<file path="config.mk">
export PLATFORM = ihp-sg13g2
export DESIGN_NAME = addroundkey_stage
export DESIGN_NICKNAME = d
export VERILOG_FILES = /design/src/rtl/addroundkey_stage.sv
export SDC_FILE = /design/constraint.sdc
export NUM_CORES = 2
export LEC_CHECK = 0
export ABC_AREA = 1
export BUFFER_PORTS_ARGS = -buffer_cell sg13g2_buf_2
export CORE_MARGIN = 18
export CORE_UTILIZATION = 40
export CTS_CLUSTER_DIAMETER = 150
export DETAILED_ROUTE_END_ITERATION = 10
export GPL_ROUTABILITY_DRIVEN = 0
export RECOVER_POWER = 25
export SLEW_MARGIN = 20
export SYNTH_ARGS = -nofsm -noshare
export SYNTH_HDL_FRONTEND = slang
export SYNTH_SLANG_ARGS = --single-unit
</file>
<file path="constraint.sdc">
create_clock -name clk_i -period 41.9 [get_ports clk_i]
set_clock_uncertainty 0.05 [all_clocks]
set_input_delay 10.475 -clock clk_i [delete_from_list [all_inputs] [get_ports clk_i]]
set_output_delay 10.475 -clock clk_i [all_outputs]
set_load 0.05 [all_outputs]
</file>
<file path="src/rtl/addroundkey_stage.sv">
// AES AddRoundKey pipeline stage: 11-slot round-key store, one output register.
// Optional ARK_KEY_VALID_EN flags beats that read a never-written key slot.
module addroundkey_stage (
  input  logic         clk_i,
  input  logic         rst_i,
  input  logic         key_we_i,
  input  logic [3:0]   key_idx_i,
  input  logic [127:0] key_i,
  input  logic         valid_i,
  output logic         ready_o,
  input  logic [127:0] text_i,
  input  logic [3:0]   round_i,
  output logic         valid_o,
  input  logic         ready_i,
  output logic [127:0] text_o,
  output logic         err_o
);

  localparam int NSLOT = 11;

  logic [127:0] slot_q [NSLOT];
  logic [127:0] slot_d [NSLOT];
  logic [127:0] text_q, text_d;
  logic         valid_q, valid_d;
  logic         err_q, err_d;
  logic [127:0] rkey;
  logic         rnd_ok;
  logic         key_ok;
  logic         accept;

`ifdef ARK_KEY_VALID_EN
  logic [NSLOT-1:0] wr_q, wr_d;
`endif

  assign ready_o = ~valid_q | ready_i;
  assign accept  = valid_i & ready_o;
  assign valid_o = valid_q;
  assign text_o  = text_q;
  assign err_o   = err_q;

  // Key lookup reads the registered slots, so a same-cycle write is unseen.
  always_comb begin
    rnd_ok = (round_i <= 4'd10);
    rkey   = '0;
    key_ok = 1'b1;
`ifdef ARK_KEY_VALID_EN
    key_ok = 1'b0;
`endif
    for (int i = 0; i < NSLOT; i++) begin
      if (round_i == 4'(i)) begin
        rkey = slot_q[i];
`ifdef ARK_KEY_VALID_EN
        key_ok = wr_q[i];
`endif
      end
    end
  end

  always_comb begin
    for (int i = 0; i < NSLOT; i++) begin
      slot_d[i] = slot_q[i];
      if (key_we_i && key_idx_i == 4'(i))
        slot_d[i] = key_i;
    end
  end

`ifdef ARK_KEY_VALID_EN
  always_comb begin
    wr_d = wr_q;
    for (int i = 0; i < NSLOT; i++)
      if (key_we_i && key_idx_i == 4'(i))
        wr_d[i] = 1'b1;
  end
`endif

  always_comb begin
    valid_d = valid_q;
    text_d  = text_q;
    err_d   = err_q;
    if (accept) begin
      valid_d = 1'b1;
      text_d  = text_i ^ rkey;
      err_d   = ~rnd_ok | ~key_ok;
    end else if (ready_i) begin
      valid_d = 1'b0;
    end
  end

  always_ff @(posedge clk_i or posedge rst_i) begin
    if (rst_i) begin
      valid_q <= 1'b0;
      text_q  <= '0;
      err_q   <= 1'b0;
      for (int i = 0; i < NSLOT; i++)
        slot_q[i] <= '0;
    end else begin
      valid_q <= valid_d;
      text_q  <= text_d;
      err_q   <= err_d;
      for (int i = 0; i < NSLOT; i++)
        slot_q[i] <= slot_d[i];
    end
  end

`ifdef ARK_KEY_VALID_EN
  always_ff @(posedge clk_i or posedge rst_i) begin
    if (rst_i) wr_q <= '0;
    else       wr_q <= wr_d;
  end
`endif

endmodule

</file>
<file path="ihp-sg13g2_excerpts/config.mk">
# From ihp-sg13g2/config.mk (excerpt)
# A value set with ?= is a default, which the design's own settings replace.
export DONT_USE_CELLS += \
sg13g2_lgcp_1 \
sg13g2_sighold \
sg13g2_slgcp_1 \
sg13g2_dfrbp_2
export IO_PLACER_V ?= Metal2
export IO_PLACER_H ?= Metal3
export MIN_ROUTING_LAYER    ?= Metal2
export MAX_ROUTING_LAYER    ?= Metal5
</file>
<file path="ihp-sg13g2_excerpts/tech.lef">
# From ihp-sg13g2/lef/sg13g2_tech.lef (excerpt)
LAYER Metal1
  TYPE ROUTING ;
  DIRECTION HORIZONTAL ;
  PITCH 0.42 ;
  WIDTH 0.16 ;
END Metal1
LAYER Metal2
  TYPE ROUTING ;
  DIRECTION VERTICAL ;
  PITCH 0.48 ;
  WIDTH 0.20 ;
END Metal2
LAYER Metal3
  TYPE ROUTING ;
  DIRECTION HORIZONTAL ;
  PITCH 0.42 ;
  WIDTH 0.20 ;
END Metal3
LAYER Metal4
  TYPE ROUTING ;
  DIRECTION VERTICAL ;
  PITCH 0.48 ;
  WIDTH 0.20 ;
END Metal4
LAYER Metal5
  TYPE ROUTING ;
  DIRECTION HORIZONTAL ;
  PITCH 0.42 ;
  WIDTH 0.20 ;
END Metal5
# From ihp-sg13g2/lef/sg13g2_stdcell.lef (excerpt)
SITE CoreSite
  CLASS CORE ;
  SIZE 0.48 BY 3.78 ;
END CoreSite
</file>
<file path="ihp-sg13g2_excerpts/setRC.tcl">
# From ihp-sg13g2/setRC.tcl (excerpt)
# kohm/um and pF/um, for estimates until the routed wires are extracted.
set_layer_rc -layer Metal2 -resistance 2.53519E-03 -capacitance 1.69121E-04
set_layer_rc -layer Metal3 -resistance 1.54329E-03 -capacitance 1.82832E-04
set_layer_rc -layer Metal4 -resistance 6.31424E-04 -capacitance 1.66454E-04
set_layer_rc -layer Metal5 -resistance 6.84051E-04 -capacitance 8.57431E-05
set_wire_rc -signal -resistance 2.07259E-03 -capacitance 1.73072E-04
set_wire_rc -clock -resistance 2.48603E-03 -capacitance 1.44812E-04
</file>
<file path="ihp-sg13g2_excerpts/cells.lib">
/* An excerpt, not the whole library; the values are those that the flow read. Cells: for some kinds
   of gate, the type with the most total area after synthesis. Some cells of the worst setup path
   after synthesis are included. Some of that path's arcs have their delay table, with only the
   index points near the path's slews and loads. The other tables are samples, cut to their first
   index points. Everything else is left out. */
/* ihp-sg13g2/lib/sg13g2_stdcell_typ_1p20V_25C.lib */
library (sg13g2_stdcell_typ_1p20V_25C) {
  delay_model : table_lookup;
  capacitive_load_unit (1,pf);
  leakage_power_unit : "1pW";
  time_unit : "1ns";
  voltage_unit : "1V";
  nom_temperature : 25;
  nom_voltage : 1.2;
  operating_conditions (sg13g2_stdcell_typ_1p20V_25C) {
    process : 1;
    temperature : 25;
    voltage : 1.2;
  }
  power_lut_template (POWER_7x7ds1) {
    variable_1 : input_transition_time;
    variable_2 : total_output_net_capacitance;
  }
  lu_table_template (TIMING_DELAY_7x7ds1) {
    variable_1 : input_net_transition;
    variable_2 : total_output_net_capacitance;
  }
  power_lut_template (passive_POWER_7x1ds1) {
    variable_1 : input_transition_time;
  }
  cell (sg13g2_buf_8) {
    area : 23.5872;
    cell_leakage_power : 692.69;
    pin (X) {
      direction : "output";
      function : "A";
    }
    pin (A) {
      direction : "input";
      capacitance : 0.00856578;
    }
  }
  cell (sg13g2_dfrbpq_1) {
    area : 48.9888;
    cell_leakage_power : 510.516;
    pin (Q) {
      direction : "output";
      function : "IQ";
    }
    pin (CLK) {
      direction : "input";
      capacitance : 0.00276968;
      internal_power () {
        rise_power (passive_POWER_7x1ds1) {
          index_1 ("0.0186, 0.0966, 0.174");
          values ( \
            "0.0110468, 0.0106605, 0.0106869" \
          );
        }
      }
    }
    pin (D) {
      direction : "input";
      capacitance : 0.00141962;
    }
    pin (RESET_B) {
      direction : "input";
      capacitance : 0.00508666;
    }
    ff (IQ,IQN) {
      clear : "RESET_B'";
      clocked_on : "CLK";
      next_state : "D";
    }
  }
  cell (sg13g2_nand2_1) {
    area : 7.2576;
    cell_leakage_power : 81.2456;
    pin (Y) {
      direction : "output";
      function : "!(A*B)";
      internal_power () {
        related_pin : "B";
        rise_power (POWER_7x7ds1) {
          index_1 ("0.0186, 0.0966, 0.174");
          index_2 ("0.001, 0.0234");
          values ( \
            "0.00191815, 0.00206323", \
            "0.00176814, 0.00192937", \
            "0.00188254, 0.00186873" \
          );
        }
      }
    }
    pin (A) {
      direction : "input";
      capacitance : 0.00288593;
    }
    pin (B) {
      direction : "input";
      capacitance : 0.00297812;
    }
  }
  cell (sg13g2_nand2b_1) {
    area : 9.072;
    pin (Y) {
      direction : "output";
      function : "!(!A_N*B)";
      timing () {
        related_pin : "A_N";
        timing_sense : positive_unate;
        timing_type : combinational;
        cell_fall (TIMING_DELAY_7x7ds1) {
          index_1 ("0.0186, 0.0966");
          index_2 ("0.0234, 0.039, 0.0648");
          values ( \
            "0.158686, 0.222765, 0.32854", \
            "0.191487, 0.25572, 0.361616" \
          );
        }
      }
    }
    pin (A_N) {
      direction : "input";
      capacitance : 0.00224218;
    }
    pin (B) {
      direction : "input";
      capacitance : 0.00302537;
    }
  }
  cell (sg13g2_nor2_1) {
    area : 7.2576;
    cell_leakage_power : 82.9235;
    pin (Y) {
      direction : "output";
      function : "!(A+B)";
    }
    pin (A) {
      direction : "input";
      capacitance : 0.00304068;
    }
    pin (B) {
      direction : "input";
      capacitance : 0.00291906;
    }
  }
  cell (sg13g2_o21ai_1) {
    area : 9.072;
    cell_leakage_power : 126.64;
    pin (Y) {
      direction : "output";
      function : "!((A1+A2)*B1)";
    }
    pin (A1) {
      direction : "input";
      capacitance : 0.00337155;
    }
    pin (A2) {
      direction : "input";
      capacitance : 0.0033406;
    }
    pin (B1) {
      direction : "input";
      capacitance : 0.00320963;
    }
  }
}
</file>
# Use of the excerpt's cells after synthesis
[synth_cells_by_type]
columns = ["cell_type", "count", "area_um2"]
rows = [
  ["dfrbpq_1", 1538, 75344.8],
  ["nand2_1", 2586, 18768.2],
  ["o21ai_1", 1277, 11584.9],
  ["nor2_1", 562, 4078.8],
  ["buf_8", 113, 2665.4],
  ["nand2b_1", 2, 18.1],
  ["types not in the excerpt (16)", 2541, 24017.2],
  ["all cells", 8619, 136477.4],
]

# Slew, load and delay along the worst setup path after synthesis
# Ideal clock, no wire load.
[synth_path_start]
path_type = "input port to output port"
input_arrival_ns = 10.4750
[synth_arcs]
columns = ["cell_type", "arc", "edge_in_out", "in_slew_ns", "load_cap_pF", "arc_delay_ns", "t_out_ns"]
rows = [
  ["nand2b_1", "A_N -> Y", "fall -> fall", 0.0000, 0.0557, 0.2834, 10.7584],
]
[synth_capture]
t_arrival_ns = 10.7584
t_required_ns = 31.3750
path_slack_ns = 20.6166

==> out/results.txt <==
area leader, netlist: dfrbpq_1
Reg clk slew, reported paths: 0.02 ns
later-pin clock latency in the skew report: 0.47 ns
vias in the first global route: 63536
top cells by count, synth: nand2_1 (2586), dfrbpq_1 (1538), o21ai_1 (1277)
area of the multi-input gates: 49100 um^2
nets: 10028
drc violations: 0
final WL: 331 mm
Main synth FF type: dfrbpq_1
first-pass GRT wire length: 488 mm
most common cell in the netlist: nand2_1
Post CTS Setup Buffer Count: 0
share of cells above drive strength 1: 0.0754
worst r2r dst: text_o[60]
total grt overflow: 0
cell depth of the worst setup path: 3
Slew HR: 0.701
CTS Root Cell: buf_16
total power: 4.19 mW
post-layout util: 0.441
DP Cell Count: 9514
top cells by area, synth: dfrbpq_1 (55%), nand2_1 (14%), o21ai_1 (8.5%)
initial drt markers: 3625
Antenna Cells: 0
synthesized area: 136000 um^2
Register Area: 75300 um^2
distinct cell type count after synthesis: 22
reg-to-reg startpoint: valid_o
CTS buffer count: 243
WP buf/inv: 2
final cell count without fillers: 9764
port bufs: 399
Crit path largest cell delay: 0.17 ns
Final Max Slew Viols: 0
antenna violations before repair: 1
worst setup path end: ready_o
CTS sink count: 1538
post-synthesis cell count: 8619
max cap viols: 0
fillers: 20552
final cycle utilization of the critical path: 0.509
top-area cell type share of the netlist area: 0.552
average size of a mapped cell: 15.8 um^2
post-route ant nets: 0
Die Span Y: 620 um
Seq cells post-synth: 1538
CTS Buffer Depth: 4
Least-Margin Pin Slew: 0.749 ns
Starting Density: 0.402
Final HPWL DP: 252 mm
H-tree levels: 5
Max stage delay cell, worst path: buf_2
Fin. Hold Viols: 0
P&R area growth vs syn: 9.86%
VDD IR max: 0.818 mV
FP Rows: 154
DIE AREA: 385000 um^2
max-fanout violation count: 1
cell count of the worst reg-to-reg path: 10
syn_nets: 8888
area of the core: 340000 um^2
pin count of the biggest net entering global routing: 17
post-CTS sizing: 0
Total Routing Usage GR: 0.108
Yosys Warn Count: 1
Cell Chain, Critical Path: buf_2, nand2b_1, buf_2
die width: 620 um
launch point of the worst path: ready_i
register area share after synthesis: 0.552
worst path required time: 31.38 ns
I/O pins: 400
worst hold path class: reg2reg
post-cts hold buffer count: 0
RSZ-0062 raised after global routing: no
Routed WL per cell: 33.9 um
Achievable Freq: 46.9 MHz
final worst path period need: 21.34 ns
CP delay by family, top: buffers and inverters
Crit path arrival time: 10.82 ns
Worst path most repeated cell: buf_2
Final setup viols: 0
vias per inst: 6.52
via count: 63704
first-pass detailed-route iteration total: 5
crit path max fanout: 3
Setup crit end kind: primary output
failing checks: max-fanout violations
CP startpoint kind: input port
TritonCTS clock tree: done
Leak: 12700 nW
outcome: finished with violations
worst setup path class: in2out
Cell Pwr Density: 27.9 nW/um^2
R2R setup slack: 39.42 ns
Tapcell Cnt: 0
setup tns final: 0 ns
-- stage by stage --
step,area [um^2],setup WS [ns],hold WS [ns]
finish,150000,20.56,0.235
global route,150000,20.54,0.244
CTS,150000,20.56,0.237
detailed placement,139000,20.56,0.229
global placement,139000,20.55,0.224
floorplan,136000,5.45,0.215
-- cells in the final DEF, fill, tap and decap left out --
cell type  count
nand2_2      108
nand2_1     2586
nor2b_2        6
buf_16       247
inv_4          3
nor2_1       562
nand4_1       85
nor2_2        53
nor3_1        41
o21ai_1     1277
a21oi_1      213
dfrbpq_1    1538
buf_1       1260
nor2b_1      200
inv_8          2
and3_1         1
nand2b_1       2
inv_1        411
buf_2        317
nand3_1      852
-- power breakdown --
| group | internal, mW | switching [mW] |
|---|---|---|
| combinational | 0.139 | 0.250 |
| clock | 0.858 | 0.458 |
| sequential | 2.37 | 0.0977 |
-- logic make-up (layout without fill, tap and decap cells) --
group	Yosys count	in the layout	synth area share
buffers and inverters	1095	2240	0.0884
AOI/OAI and AO/OA	1490	1490	0.0990
DFF	1538	1538	0.552
and+or+nand+nor	4496	4496	0.260
-- tightest hold or removal path, delay by kind of cell, from the launching register on --
kind	cells	cell delay, ns
DFF	1	0.17
and+or+nand+nor	1	0.04
AOI/OAI and AO/OA	1	0.04
-- sequential cells by signal, indices dropped and copies added (netlist names) --
register	cells
valid_o	1
slot_q	1408
text_o	128
err_o	1
-- area by class of cell --
class,count,area share
clock buffer,247,0.0747
timing repair buffer,1577,0.0802
inverter,413,0.0153
sequential,1538,0.502
clock inverter,3,0.000109
multi-input combinational,5986,0.327
-- worst min-delay path by stage --
stage | from | endpoint | slack, ns | cells past startpoint
3_3_place_gp | slot_q[801] | slot_q[801] | 0.22 | 2
5_1_grt | slot_q[941] | slot_q[941] | 0.24 | 2
6_report | slot_q[1068] | slot_q[1068] | 0.23 | 2
4_1_cts | slot_q[1089] | slot_q[1089] | 0.24 | 2
3_5_place_dp | slot_q[1068] | slot_q[1068] | 0.23 | 2
2_1_floorplan | slot_q[565] | slot_q[565] | 0.22 | 2
-- metal layers --
layer   wire [um]  up-vias  GRT usage
Metal5        111        -          0
Metal1          -    31421          -
Metal3     155000     1403      0.184
Metal4      11000       19    0.00205
Metal2     164000    30861      0.250
(Power assumes the default switching activity.)
